**config.mk**
```make
export PLATFORM = ihp-sg13g2
export DESIGN_NAME = uart_cmd_ctrl
export DESIGN_NICKNAME = d
export VERILOG_FILES = /design/src/rtl/uart_cmd_pkg.sv /design/src/rtl/uart_cmd_timeout.sv /design/src/rtl/uart_cmd_ctrl.sv
export SDC_FILE = /design/constraint.sdc
export NUM_CORES = 1
export LEC_CHECK = 0
export ABC_AREA = 1
export BUFFER_PORTS_ARGS = -buffer_cell sg13g2_buf_1
export CAP_MARGIN = 20
export CORE_MARGIN = 22
export CORE_UTILIZATION = 42
export DETAILED_ROUTE_END_ITERATION = 7
export PLACE_DENSITY = 0.67
export SLEW_MARGIN = 20
export SYNTH_ARGS = -nofsm -noshare
export SYNTH_HDL_FRONTEND = slang
export SYNTH_HIERARCHICAL = 1
export SYNTH_SLANG_ARGS = --single-unit
```
**constraint.sdc**
```tcl
create_clock -name clk -period 1.5 [get_ports clk]
set_input_delay 0.15 -clock clk [delete_from_list [all_inputs] [get_ports clk]]
set_output_delay 0.15 -clock clk [all_outputs]
set_load 0.02 [all_outputs]
```
**src/rtl/uart_cmd_pkg.sv**
```systemverilog
// Shared constants and state encoding for the UART command controller.
// Opcodes, response bytes and the 3-bit FSM state type live here.
package uart_cmd_pkg;

  localparam logic [7:0] OP_WR   = 8'h57;
  localparam logic [7:0] OP_RD   = 8'h52;
  localparam logic [7:0] RSP_ACK = 8'h4B;
  localparam logic [7:0] RSP_ERR = 8'h45;

  typedef enum logic [2:0] {
    IDLE    = 3'd0,
    ADDR    = 3'd1,
    DATA    = 3'd2,
    CSUM    = 3'd3,
    EXEC    = 3'd4,
    RD_WAIT = 3'd5,
    ERR     = 3'd6,
    RESP    = 3'd7
  } state_t;

endpackage

```
**src/rtl/uart_cmd_timeout.sv**
```systemverilog
// Inter-byte timeout counter: cleared by each accepted byte, counts while run is high,
// and pulses expired for one cycle when it reaches TIMEOUT_CYCLES-1.
module uart_cmd_timeout #(
  parameter int TIMEOUT_CYCLES = 8680
) (
  input  logic clk,
  input  logic reset,
  input  logic clear,
  input  logic run,
  output logic expired
);

  localparam int            CW    = $clog2(TIMEOUT_CYCLES);
  localparam logic [CW-1:0] LIMIT = CW'(TIMEOUT_CYCLES - 1);

  logic [CW-1:0] cnt;

  assign expired = run && (cnt == LIMIT);

  // NOTE: sequential state uses non-blocking assignments so every register samples pre-edge values.
  always_ff @(posedge clk or negedge reset) begin
    if (!reset) begin
      cnt <= '0;
    end else if (clear || !run || expired) begin
      cnt <= '0;
    end else begin
      cnt <= cnt + CW'(1);
    end
  end

endmodule

```
**src/rtl/uart_cmd_ctrl.sv**
```systemverilog
// Command controller: assembles UART bytes into W/R frames, drives the register file
// and queues a one-byte response. Optional trailing XOR checksum via UART_CMD_CHECKSUM_EN.
module uart_cmd_ctrl
  import uart_cmd_pkg::*;
#(
  parameter int ADDR_W         = 4,
  parameter int TIMEOUT_CYCLES = 8680
) (
  input  logic              clk,
  input  logic              reset,
  input  logic [7:0]        rx_data,
  input  logic              rx_valid,
  output logic [ADDR_W-1:0] reg_addr,
  output logic [7:0]        reg_wr_data,
  output logic              reg_wr_en,
  output logic              reg_rd_en,
  input  logic [7:0]        reg_rd_data,
  output logic [7:0]        tx_data,
  output logic              tx_start,
  input  logic              tx_busy,
  output logic              cmd_error
);

`ifdef UART_CMD_CHECKSUM_EN
  localparam state_t FRAME_END = CSUM;
  logic [7:0] csum;
`else
  localparam state_t FRAME_END = EXEC;
`endif

  state_t state, state_nxt;
  logic   is_wr;
  logic   run;
  logic   timeout;
  logic   accept;
  logic   addr_ok;

  assign run     = (state == ADDR) || (state == DATA) || (state == CSUM);
  // A byte arriving on the timeout cycle is dropped: the timeout takes priority.
  assign accept  = rx_valid && ((state == IDLE) || run) && !timeout;
  assign addr_ok = (rx_data >> ADDR_W) == 8'd0;

  uart_cmd_timeout #(
    .TIMEOUT_CYCLES(TIMEOUT_CYCLES)
  ) u_timeout (
    .clk    (clk),
    .reset  (reset),
    .clear  (accept),
    .run    (run),
    .expired(timeout)
  );

  always_ff @(posedge clk or negedge reset) begin
    if (!reset) state <= IDLE;
    else        state <= state_nxt;
  end

  // NOTE: every always_comb output gets a default first, so no path can infer a latch.
  always_comb begin
    state_nxt = state;
    case (state)
      IDLE:    if (accept) state_nxt = (rx_data == OP_WR || rx_data == OP_RD) ? ADDR : ERR;
      ADDR: begin
        if (timeout)     state_nxt = IDLE;
        else if (accept) state_nxt = !addr_ok ? ERR : (is_wr ? DATA : FRAME_END);
      end
      DATA: begin
        if (timeout)     state_nxt = IDLE;
        else if (accept) state_nxt = FRAME_END;
      end
`ifdef UART_CMD_CHECKSUM_EN
      CSUM: begin
        if (timeout)     state_nxt = IDLE;
        else if (accept) state_nxt = (rx_data == csum) ? EXEC : ERR;
      end
`endif
      EXEC:    state_nxt = is_wr ? RESP : RD_WAIT;
      RD_WAIT: state_nxt = RESP;
      ERR:     state_nxt = RESP;
      RESP:    if (!tx_busy) state_nxt = IDLE;
      default: state_nxt = IDLE;
    endcase
  end

  always_ff @(posedge clk or negedge reset) begin
    if (!reset) begin
      is_wr       <= 1'b0;
      reg_addr    <= '0;
      reg_wr_data <= '0;
      tx_data     <= '0;
    end else begin
      if (accept && state == IDLE) is_wr       <= (rx_data == OP_WR);
      if (accept && state == ADDR) reg_addr    <= rx_data[ADDR_W-1:0];
      if (accept && state == DATA) reg_wr_data <= rx_data;
      case (state)
        EXEC:    if (is_wr) tx_data <= RSP_ACK;
        RD_WAIT: tx_data <= reg_rd_data;
        ERR:     tx_data <= RSP_ERR;
        default: ;
      endcase
    end
  end

`ifdef UART_CMD_CHECKSUM_EN
  // Running XOR restarts on the opcode byte and excludes the checksum byte itself.
  always_ff @(posedge clk or negedge reset) begin
    if (!reset) begin
      csum <= '0;
    end else if (accept && state != CSUM) begin
      csum <= (state == IDLE) ? rx_data : (csum ^ rx_data);
    end
  end
`endif

  assign reg_wr_en = (state == EXEC) && is_wr;
  assign reg_rd_en = (state == EXEC) && !is_wr;
  assign tx_start  = (state == RESP) && !tx_busy;
  assign cmd_error = (state == ERR) || timeout;

endmodule

```
=== Word-level counts from Yosys, hierarchy flattened ===
Cells that the tools add are included.

* Output and inout bits: 24
* Logic and storage cells: 62
* Register bits after elaboration: 38

* Muxes and demuxes: 14
* Add/sub/neg operators: 1
* Reductions and logical operators: 26
* Eq/ne operators: 15

{| class="wikitable"
|+ Operators with widths
! kind !! number
|-
| $mux 3 || 9
|-
| $pmux 8 s3 || 1
|-
| $pmux 3 s6 || 1
|-
| $eq 8x7->1 const B || 2
|-
| $add 14x1->14 const B || 1
|-
| $eq 14x14->1 const B || 1
|-
| $mux 14 || 1
|-
| $eq 3x3->1 const B || 4
|-
| $logic_and 1x1->1 || 9
|-
| $logic_not 8->1 || 1
|-
| $mux 8 || 1
|-
| $logic_or 1x1->1 || 7
|-
| $eq 3x2->1 const B || 2
|-
| $ne 2x2->1 const B || 3
|-
| $ne 3x3->1 const B || 2
|-
| $logic_not 1->1 || 4
|-
| $reduce_and 4->1 || 1
|-
| $eq 3x1->1 const B || 1
|-
| $logic_not 3->1 || 1
|-
| $reduce_bool 3->1 || 1
|-
| $mux 2 || 1
|-
| $reduce_and 2->1 || 1
|-
| $reduce_or 2->1 || 1
|}

=== Logic depth before layout (Yosys ltp) ===
Gate-level depths: netlist of the first run.

* Depth after elaboration: 9
* Gate-level depth with buffers: 13
* Mapped depth without buffers: 12

=== Hierarchy ===
The synthesis of the first run kept the hierarchy.

{| class="wikitable"
|+ Modules (own cells, without submodules)
! module !! area an instance (um2) !! instances !! sequential area each (um2) !! cells an instance
|-
| uart_cmd_ctrl || 2238.9 || 1 || 1175.7 || 148
|-
| uart_cmd_timeout || 1208.4 || 1 || 685.8 || 77
|}

=== Least setup slack after synthesis of the first run ===
No wires, ideal clock.

* Kind: register to register
* Start point: reg state[0]
* End point: reg u_timeout.cnt[10]
* Cell stages (with the launch flop): 13
* Setup slack: -15 ps
* Arrival time: 1383 ps
* Buffers on the path: 1
* Library setup time: 132 ps
* Period minus slack after synthesis: 1515 ps
* Cells stage by stage: dfrbpq_1 nor2_2 nor2_1 nand3_1 nand2b_1 nor4_1 nor2_2 nand2_2 inv_4 nor3_1 inv_1 buf_1 nor3_1

* Word-level cells in the longest chain between the ends: 9
* Elaborated cells on any way between the ends: 15
* Classes of those cells: eq/ne (3); mux (1); reduce/logical (11)

{| class="wikitable"
|+ RTL lines
! item !! line !! text
|-
| start, declared || uart_cmd_ctrl.sv:31 || <nowiki>state_t state, state_nxt;</nowiki>
|-
| start signal, assigned || uart_cmd_ctrl.sv:55 || <nowiki>else state <= state_nxt;</nowiki>
|-
| $eq 3x1->1 or $eq 3x2->1 (tied branches) || uart_cmd_ctrl.sv:38 || <nowiki>assign run = (state == ADDR) || (state == DATA) || (state == CSUM);</nowiki>
|-
| $logic_or 1x1->1 || uart_cmd_ctrl.sv:38 ||
|-
| $logic_or 1x1->1 * || uart_cmd_ctrl.sv:38 ||
|-
| net run || uart_cmd_ctrl.sv:33 || <nowiki>logic run;</nowiki>
|-
| $logic_and 1x1->1 * || uart_cmd_timeout.sv:18 || <nowiki>assign expired = run && (cnt == LIMIT);</nowiki>
|-
| net timeout || uart_cmd_ctrl.sv:34 || <nowiki>logic timeout;</nowiki>
|-
| $logic_not 1->1 * || uart_cmd_ctrl.sv:40 || <nowiki>assign accept = rx_valid && ((state == IDLE) || run) && !timeout;</nowiki>
|-
| $logic_and 1x1->1 * || uart_cmd_ctrl.sv:40 ||
|-
| net accept || uart_cmd_ctrl.sv:35 || <nowiki>logic accept;</nowiki>
|-
| $logic_or 1x1->1 * (2 in series) || uart_cmd_timeout.sv:24 || <nowiki>end else if (clear || !run || expired) begin</nowiki>
|-
| $mux 14 * || uart_cmd_timeout.sv:24 ||
|-
| end signal, assigned || uart_cmd_timeout.sv:27 || <nowiki>cnt <= cnt + CW'(1);</nowiki>
|-
| end, declared || uart_cmd_timeout.sv:16 || <nowiki>logic [CW-1:0] cnt;</nowiki>
|}

The timed path passes the listed nets; every way through them passes the cells marked *.
A chain may end at the register's enable or synchronous reset.

=== Final worst setup path of the first run ===
* Start point: reg state[0]
* End point: out cmd_error

* Word-level cells in the longest chain between the ends: 5
* Elaborated cells on any way between the ends: 8
* Classes of those cells: eq/ne (4); reduce/logical (4)

{| class="wikitable"
|+ RTL lines
! item !! line !! text
|-
| $eq 3x1->1 or $eq 3x2->1 (tied branches) || uart_cmd_ctrl.sv:38 ||
|-
| $logic_or 1x1->1 || uart_cmd_ctrl.sv:38 ||
|-
| $logic_or 1x1->1 * || uart_cmd_ctrl.sv:38 ||
|-
| net run || uart_cmd_ctrl.sv:33 ||
|-
| $logic_and 1x1->1 * || uart_cmd_timeout.sv:18 ||
|-
| net timeout || uart_cmd_ctrl.sv:34 ||
|-
| $logic_or 1x1->1 * || uart_cmd_ctrl.sv:118 || <nowiki>assign cmd_error = (state == ERR) || timeout;</nowiki>
|-
| end, declared || uart_cmd_ctrl.sv:21 || <nowiki>output logic cmd_error</nowiki>
|}

Marked as above.

==> flow_metrics.tcl, run 1 <==
set metrics [dict create \
    status "completed" \
    hold_viol 0 \
    rrSetupSlack_ns 0.12 \
    maxSlewHeadroom_pct 90.8 \
    required_ns 1.35 \
    ys_ff_latch 38 \
    cts_tree "done" \
    final.setup.tns_ns 0 \
    timing.final.max_slew_violations 0 \
    htree_num_levels 3 \
    cellPowerDensity_nw_per_um2 836 \
    synth_flop_cell "dfrbpq_1" \
    cts_root_buf "buf_4" \
    drive_gt1_share_pct 13.4 \
    drt_wl_total_um 6060 \
    crit_arrival_ns 1.24 \
    netlist_area_um2 3450 \
    wl_per_cell_um 20.3 \
    ys_types 24 \
    start_kind "flop" \
    crit_fanout 3 \
    dr.first_iter.drc_count 101 \
    avgSynthCellArea_um2 15.3 \
    finalNetCount 318 \
    clock_path_buffers 2 \
    synth_cells 225 \
    grt_pass1_wl_um 9680 \
    gp_congestion 0.499 \
    port_buffers 43 \
    worst_path_largest_cell_delay_ns 0.19 \
    netlist.area_leader.share_pct 54.0 \
    antenna_left 0 \
    power.leakage_uw 0.249 \
    die_y_um 135 \
    rsz0062_at_grt "no" \
    end_kind "output port" \
    period_minus_slack_ns 1.39 \
    holdWs_ns 0.0876 \
    antenna_found_initial 0 \
    syn_nets 245 \
    drv_fanout 0 \
    max_freq_mhz 720 \
    cts.sinks 38 \
    rr_startpoint "u_timeout/cnt[0]" \
    dp_hpwl_um 4800 \
    coreArea_um2 7850 \
    crit_chain "nor2_2 -> nor2_1 -> nand3_1 -> nand2b_1 -> nor4_2 -> buf_1 -> a21o_1 -> buf_1" \
    yosys_warnings 4 \
    area_growth_pct 17.1 \
    antenna_cells 0 \
    finClkSkew_ns 0.00545 \
    vias 1581 \
    hp-class "in2reg" \
    critPathKind "reg2out" \
    start_util_pct 43.9 \
    cp_slowest_cell "dfrbpq_1" \
    cap_violations 0 \
    grt_pass1_vias 1624 \
    timing.critical_path.mode_cell "buf_1" \
    drcViolationCount 0 \
    setup_viol 0 \
    dieWidth_um 135 \
    die_area_um2 18100 \
    tightest_slew_ns 0.230 \
    taps 0 \
    peakVddDrop_mv 6.91 \
    critPathCapture "cmd_error" \
    ioPinCount 44 \
    numCtsBuffers 9 \
    grt_overflow 0 \
    yosysSeqAreaShare_pct 54.0 \
    ctsHoldBuffers 0 \
    rr_worst_depth 9 \
    fp-row-count 23 \
    vias_per_cell 5.31 \
    first_pass_iters 4 \
    grt_max_degree 9 \
    yosysTopAreaCell "dfrbpq_1" \
    fin_crit_sh_pct 92.6 \
    clkTransAtPathRegs_ns 0.04 \
    synth_area_leaders "dfrbpq_1, nand2_1, inv_1" \
    insertion_delay_ns 0.23 \
    timing.rr.end "u_timeout/cnt[13]" \
    gr-usage-all-layers_pct 5.01 \
    crit_start "state[0]" \
]
==> cells by family after synthesis <==
group | after synthesis | share of synthesized area, %
compound gates | 24 | 6.68
buf+inv | 41 | 7.84
flops | 38 | 54.0
mux | 4 | 2.11
simple gates | 118 | 29.4
==> worst min-delay path by stage <==
stage,startpoint,slack [ns],depth (start not counted),endpoint
after floorplan,reset,0.25,0,is_wr
after global placement,u_timeout/cnt[0],0.27,1,u_timeout/cnt[0]
after detailed placement,u_timeout/cnt[0],0.28,1,u_timeout/cnt[0]
after CTS,reg_rd_data[0],0.08,3,tx_data[0]
after global routing,reg_rd_data[5],0.07,3,tx_data[5]
final,reg_rd_data[0],0.09,3,tx_data[0]
==> layer usage <==
metal,wire length [um],part of all wire (%),track usage (%),vias up
Metal4,190,3.1,0,0
Metal1,-,-,-,887
Metal5,0,0,0,-
Metal2,3250,54,13.2,668
Metal3,2630,43,7.59,26
==> flip-flops by register name, indices dropped and copies added (netlist names) <==
register and flops:
reg_addr 4, reg_wr_data 8, is_wr 1, state 3, tx_data 8, u_timeout/cnt 14
==> per-stage QoR <==
step	total power [uW]	cells	setup slack, ns	cell area (um2)	utilization (%)
global route	3590	298	0.00686	4040	51.5
finish	3380	298	0.111	4040	51.5
floorplan	2630	225	0.0619	3460	-
CTS	3410	293	0.0667	3990	50.9
global placement	2940	282	0.121	3850	49.1
detailed placement	2960	282	0.0530	3850	49.1
==> cell usage in the layout, fill, tap and decap left out, types with 3 or more instances in the layout <==
cell type and instances:
nand3_1 10, nor2_2 7, o21ai_1 14, nand2_2 9, inv_1 37, nand2_1 42
nor3_1 13, dfrbpq_1 38, buf_2 3, a21oi_1 6, nor3_2 4, buf_1 61
nor2_1 25, buf_4 10, mux2_1 4
==> cell type report <==
type                            instances  area, um2
Fill cell                             481       3810
Clock inverter                          2       10.9
Multi-Input combinational cell        146       1330
Inverter                               38        216
Sequential cell                        38       1860
Timing Repair Buffer                   65        484
Clock buffer                            9        131
==> repair_timing <==
item                                    4_1_cts  5_1_grt
gates resized for setup                       0        3
endpoints found under the setup margin        0       13
setup buffers                                 0        5
==> Yosys cell counts, types with 3 or more instances <==
cell,count
nor2_2,7
dfrbpq_1,38
a21oi_1,6
nand2_2,9
mux2_1,4
nand3_1,10
inv_1,35
nor2_1,25
nand2_1,42
o21ai_1,14
nor3_1,14
nor3_2,3
==> power breakdown <==
part	internal [uW]	switching, uW
Sequential	1790	81.5
Clock	223	220
Combinational	371	689
==> critical path: cells and delay by family (launching register included) <==
family	cells	cell delay, ns
buffers and inverters	2	0.23
flip-flops	1	0.19
AO/OA/AOI/OAI	1	0.08
AND/OR/NAND/NOR	5	0.51
Note: power is estimated with default switching activity, not from simulation.
==> inputs of run 2 (changes only) <==
PLACE_DENSITY = 0.75   (was 0.67)
==> flow_metrics.tcl, run 2 (synthesized netlist as in run 1, its figures left out) <==
set metrics [dict create \
    finalPower_uw 3410 \
    cellPowerDensity_nw_per_um2 834 \
    port_buffers 43 \
    period_minus_slack_ns 1.41 \
    design_area_um2 4080 \
    peakVddDrop_mv 5.48 \
    dieWidth_um 135 \
    ioPinCount 44 \
    crit_chain "nand2_2 -> nor3_2 -> nand3_1 -> nor3_2 -> nand3_1 -> nor3_2 -> nand2_2 -> nand2b_2 -> nor2b_2" \
    dp.cells 282 \
    worst_slack_ns 0.0907 \
    cts.sinks 38 \
    largestRegisters "u_timeout/cnt (14), reg_wr_data (8), tx_data (8)" \
    max_freq_mhz 710 \
    grt_overflow 0 \
    clock_path_buffers 2 \
    tightest_slew_ns 0.227 \
    rr_worst_depth 9 \
    rrSetupSlack_ns 0.09 \
    vias_per_cell 5.37 \
    die_area_um2 18100 \
    wl_metal2_um 3530 \
    crit_fanout 4 \
    seqCellArea_um2 1870 \
    wl_per_cell_um 20.6 \
    timing.rr.end "u_timeout/cnt[13]" \
    dr.first_iter.drc_count 127 \
    ctsHoldBuffers 0 \
    required_ns 1.61 \
    vias 1631 \
    hold_viol 0 \
    insertion_delay_ns 0.22 \
    htree_num_levels 3 \
    gr-usage-all-layers_pct 5.01 \
    end_kind "flop" \
    cts_tree "done" \
    grt_pass1_wl_um 9640 \
    wl_metal4_um 239 \
    antenna_cells 0 \
    drt_wl_total_um 6270 \
    hp-class "in2reg" \
    final_common_cell "buf_1" \
    start_kind "flop" \
    die_y_um 135 \
    rr_startpoint "u_timeout/cnt[0]" \
    critPathKind "reg2reg" \
    dpl-instance-area_um2 3840 \
    finalNetCount 324 \
    drive_gt1_share_pct 13.8 \
    status "completed" \
    start_util_pct 43.9 \
    multi_input_area_um2 1340 \
    power.leakage_uw 0.251 \
    antenna_left 0 \
    whs_path_depth 3 \
    regMostFlops "u_timeout/cnt" \
    cts_root_buf "buf_4" \
    wl_metal3_um 2500 \
    drv_fanout 0 \
    numCtsBuffers 9 \
    grt_pass1_vias 1587 \
    drcViolationCount 0 \
    layout_common_cells "buf_1, nand2_1, inv_1, dfrbpq_1, nor2_1" \
    dp_hpwl_um 4920 \
    first_pass_iters 4 \
    coreArea_um2 7850 \
    pre_cts_ws_ns 0.0208 \
    area_growth_pct 18.5 \
    clkTransAtPathRegs_ns 0.04 \
    min_to "tx_data[4]" \
    finalCoreUtilization_pct 52.1 \
    fin_cells 304 \
    gp_congestion 0.508 \
    hold_start "reg_rd_data[4]" \
    timing.final.max_slew_violations 0 \
    fp-row-count 23 \
    antenna_found_initial 0 \
    taps 0 \
    setup_viol 0 \
    worst_path_largest_cell_delay_ns 0.20 \
    largest_reg_flops 14 \
    crit_arrival_ns 1.52 \
    fillCellCount 460 \
    cap_violations 0 \
    finClkSkew_ns 0.00362 \
    timing.critical_path.mode_cell "nor3_2" \
    maxSlewHeadroom_pct 91.0 \
    cp_slowest_cell "dfrbpq_2" \
    fin_crit_sh_pct 94.0 \
    grt_max_degree 9 \
]
run 2: cell types whose count changed in the layout (fill, tap and decap cells not counted), sizes merged:
cell,before,now
buf,74,80
run 2: worst max-delay path by stage:
stage                                    to             start  cells past startpoint  slack (ns)
after global routing      u_timeout/cnt[13]  u_timeout/cnt[0]                      9       -0.03
after CTS                  u_timeout/cnt[3]          state[0]                     12       0.003
after detailed placement   u_timeout/cnt[1]          state[0]                     12        0.02
after global placement     u_timeout/cnt[2]          state[0]                     12        0.13
after floorplan           u_timeout/cnt[10]          state[0]                     12        0.06
final                     u_timeout/cnt[13]  u_timeout/cnt[0]                      9        0.09
run 2: through the flow:
step | TNS, ns | hold slack [ns]
after floorplan | 0 | 0.247
after global placement | 0 | 0.270
after detailed placement | 0 | 0.274
after CTS | 0 | 0.0799
after global routing | -0.0629 | 0.0716
final | 0 | 0.0899
run 2: area by class of cell:
class | count | share of cell area (%)
Sequential cell | 38 | 45.7
Multi-Input combinational cell | 146 | 32.8
Timing Repair Buffer | 71 | 12.7
Inverter | 38 | 5.33
Clock buffer | 9 | 3.20
Clock inverter | 2 | 0.267
run 2: report_power, final:
group          internal [uW]  switching (uW)  total [uW]
registers               1800            84.5        1880
logic                    382             700        1080
clock network            223             220         444
run 2: critical path: cells and delay by family, from the launching register on:
family,cells,cell delay (ns)
and+or+nand+nor,9,1.10
DFF,1,0.20
run 2: timing repair:
action / CTS / global route
pin swaps: 0 / 8
setup buffers: 0 / 11
gates resized for setup: 1 / 6
endpoints found under the setup margin: 1 / 9
run 2: routing by layer:
layer / part of all wire, % / vias up / global-route usage [%]
Metal1: - / 901 / -
Metal2: 56 / 697 / 13.8
Metal3: 40 / 33 / 7.16
Metal4: 3.8 / 0 / 0
Metal5: 0 / - / 0
==> inputs of run 3 (changes only) <==
RECOVER_POWER = 25   (was default)
SKIP_LAST_GASP = 1   (was default)
==> flow_metrics.tcl, run 3 (synthesized netlist as in run 1, its figures left out) <==
set metrics [dict create \
    die_y_um 135 \
    crit_arrival_ns 1.52 \
    port_buffers 43 \
    clkTransAtPathRegs_ns 0.04 \
    first_pass_iters 4 \
    cp_slowest_cell "dfrbpq_2" \
    power.leakage_uw 0.251 \
    drt_wl_total_um 6280 \
    fin_crit_sh_pct 94.2 \
    timing.critical_path.mode_cell "nor3_2" \
    pwr-share-seq_pct 55.2 \
    largest_reg_flops 14 \
    dieWidth_um 135 \
    p_int_uw 2400 \
    path_delay_family "simple AND/OR/NAND/NOR gates" \
    start_util_pct 43.9 \
    peakVddDrop_mv 5.50 \
    finClkSkew_ns 0.00362 \
    wl_per_cell_um 20.7 \
    vias 1631 \
    drive_gt1_share_pct 13.5 \
    tightest_slew_ns 0.227 \
    vias_per_cell 5.37 \
    crit_chain "nand2_2 -> nor3_2 -> nand3_1 -> nor3_2 -> nand3_1 -> nor3_2 -> nand2_2 -> nand2b_2 -> nor2b_2" \
    required_ns 1.61 \
    regMostFlops "u_timeout/cnt" \
    rsz0062_at_grt "yes" \
    design_area_um2 4080 \
    cts_root_buf "buf_4" \
    p_clk_share_pct 13.0 \
    coreArea_um2 7850 \
    drcViolationCount 0 \
    layout_common_cells "buf_1, nand2_1, inv_1, dfrbpq_1, nor2_1" \
    antenna_left 0 \
    end_kind "flop" \
    cts.sinks 38 \
    timing.final.max_slew_violations 0 \
    numCtsBuffers 9 \
    hold_viol 0 \
    finalNetCount 324 \
    drv_fanout 0 \
    htree_num_levels 3 \
    insertion_delay_ns 0.22 \
    status "completed" \
    grt_pass1_vias 1587 \
    power_frac_comb_pct 31.8 \
    hp-class "in2reg" \
    cellPowerDensity_nw_per_um2 834 \
    worst_path_largest_cell_delay_ns 0.20 \
    setup_viol 0 \
    grt_max_degree 9 \
    cap_violations 0 \
    max_freq_mhz 708 \
    crit_buf_inv 0 \
    gr-usage-all-layers_pct 5.01 \
    switching_power_uw 1010 \
    grt_pass1_wl_um 9640 \
    ioPinCount 44 \
    crit_fanout 4 \
    critPathKind "reg2reg" \
    maxSlewHeadroom_pct 91.0 \
    grt_overflow 0 \
    period_minus_slack_ns 1.41 \
    taps 0 \
    holdWs_ns 0.0896 \
    dr.first_iter.drc_count 118 \
    dp.cells 282 \
    cts_tree "done" \
    fin_cells 304 \
    antenna_found_initial 0 \
    dp_hpwl_um 4920 \
    fp-row-count 23 \
    largestRegisters "u_timeout/cnt (14), reg_wr_data (8), tx_data (8)" \
    area_growth_pct 18.4 \
    antenna_cells 0 \
    dpl-instance-area_um2 3840 \
    final_common_cell "buf_1" \
    die_area_um2 18100 \
    start_kind "flop" \
    clock_path_buffers 2 \
    gp_congestion 0.508 \
    fillCellCount 461 \
    switching_share_pct 29.5 \
]
[run 3: area by class of cell]
cell class | count | area (um2) | area share [%]
clock buffer | 9 | 131 | 3.20
multi-input combinational | 146 | 1340 | 32.8
clock inverter | 2 | 10.9 | 0.267
sequential | 38 | 1870 | 45.7
timing repair buffer | 71 | 517 | 12.7
inverter | 38 | 218 | 5.33
[run 3: path summary, 6_finish.rpt]
| path | start | endpoint | slack, ns | cells past startpoint |
|---|---|---|---|---|
| max | u_timeout/cnt[0] | u_timeout/cnt[13] | 0.09 | 9 |
| min | reg_rd_data[4] | tx_data[4] | 0.09 | 3 |
| max reg2reg | u_timeout/cnt[0] | u_timeout/cnt[13] | 0.09 | 9 |
| min reg2reg | u_timeout/cnt[0] | u_timeout/cnt[0] | 0.27 | 1 |
| max in group asynchronous | reset | u_timeout/cnt[3] | 0.83 | 3 |
| min in group asynchronous | reset | reg_wr_data[1] | 0.25 | 1 |
[run 3: worst register-to-register path, delay by kind of cell, from the launching register on]
| kind | cells | stage delay (ns) |
|---|---|---|
| flip-flops | 1 | 0.20 |
| AND/OR/NAND/NOR | 9 | 1.10 |
[run 3: repair_timing]
action,CTS,global route
setup endpoints to repair,1,9
setup buffers,0,11
pin swaps,0,8
hold buffers,0,0
gates resized for setup,1,5
[run 3: power groups by stage]
stage               sequential, uW  combinational, uW  clock, uW
floorplan                     2040                584          0
global placement              1880               1040          0
detailed placement            1900               1060          0
CTS                           1880               1070        459
global route                  1900               1210        506
finish                        1880               1080        444
[run 3: stage by stage]
stage,utilization (%),TNS (ns),total power [uW],worst slack [ns]
6_report,52.0,0,3410,0.0871
5_1_grt,52.0,-0.0830,3620,-0.0297
4_1_cts,50.8,0,3410,0.00331
3_5_place_dp,48.9,0,2960,0.0208
3_3_place_gp,48.9,0,2930,0.129
2_1_floorplan,-,0,2630,0.0619
[run 3: per-layer routing]
metal   GRT usage, %  up-vias  routed length (um)  part of all wire, %
Metal1             -      901                   -                    -
Metal2          13.8      699                3580                   57
Metal3          7.16       31                2510                   40
Metal4             0        0                 201                  3.2
Metal5             0        -                   0                    0
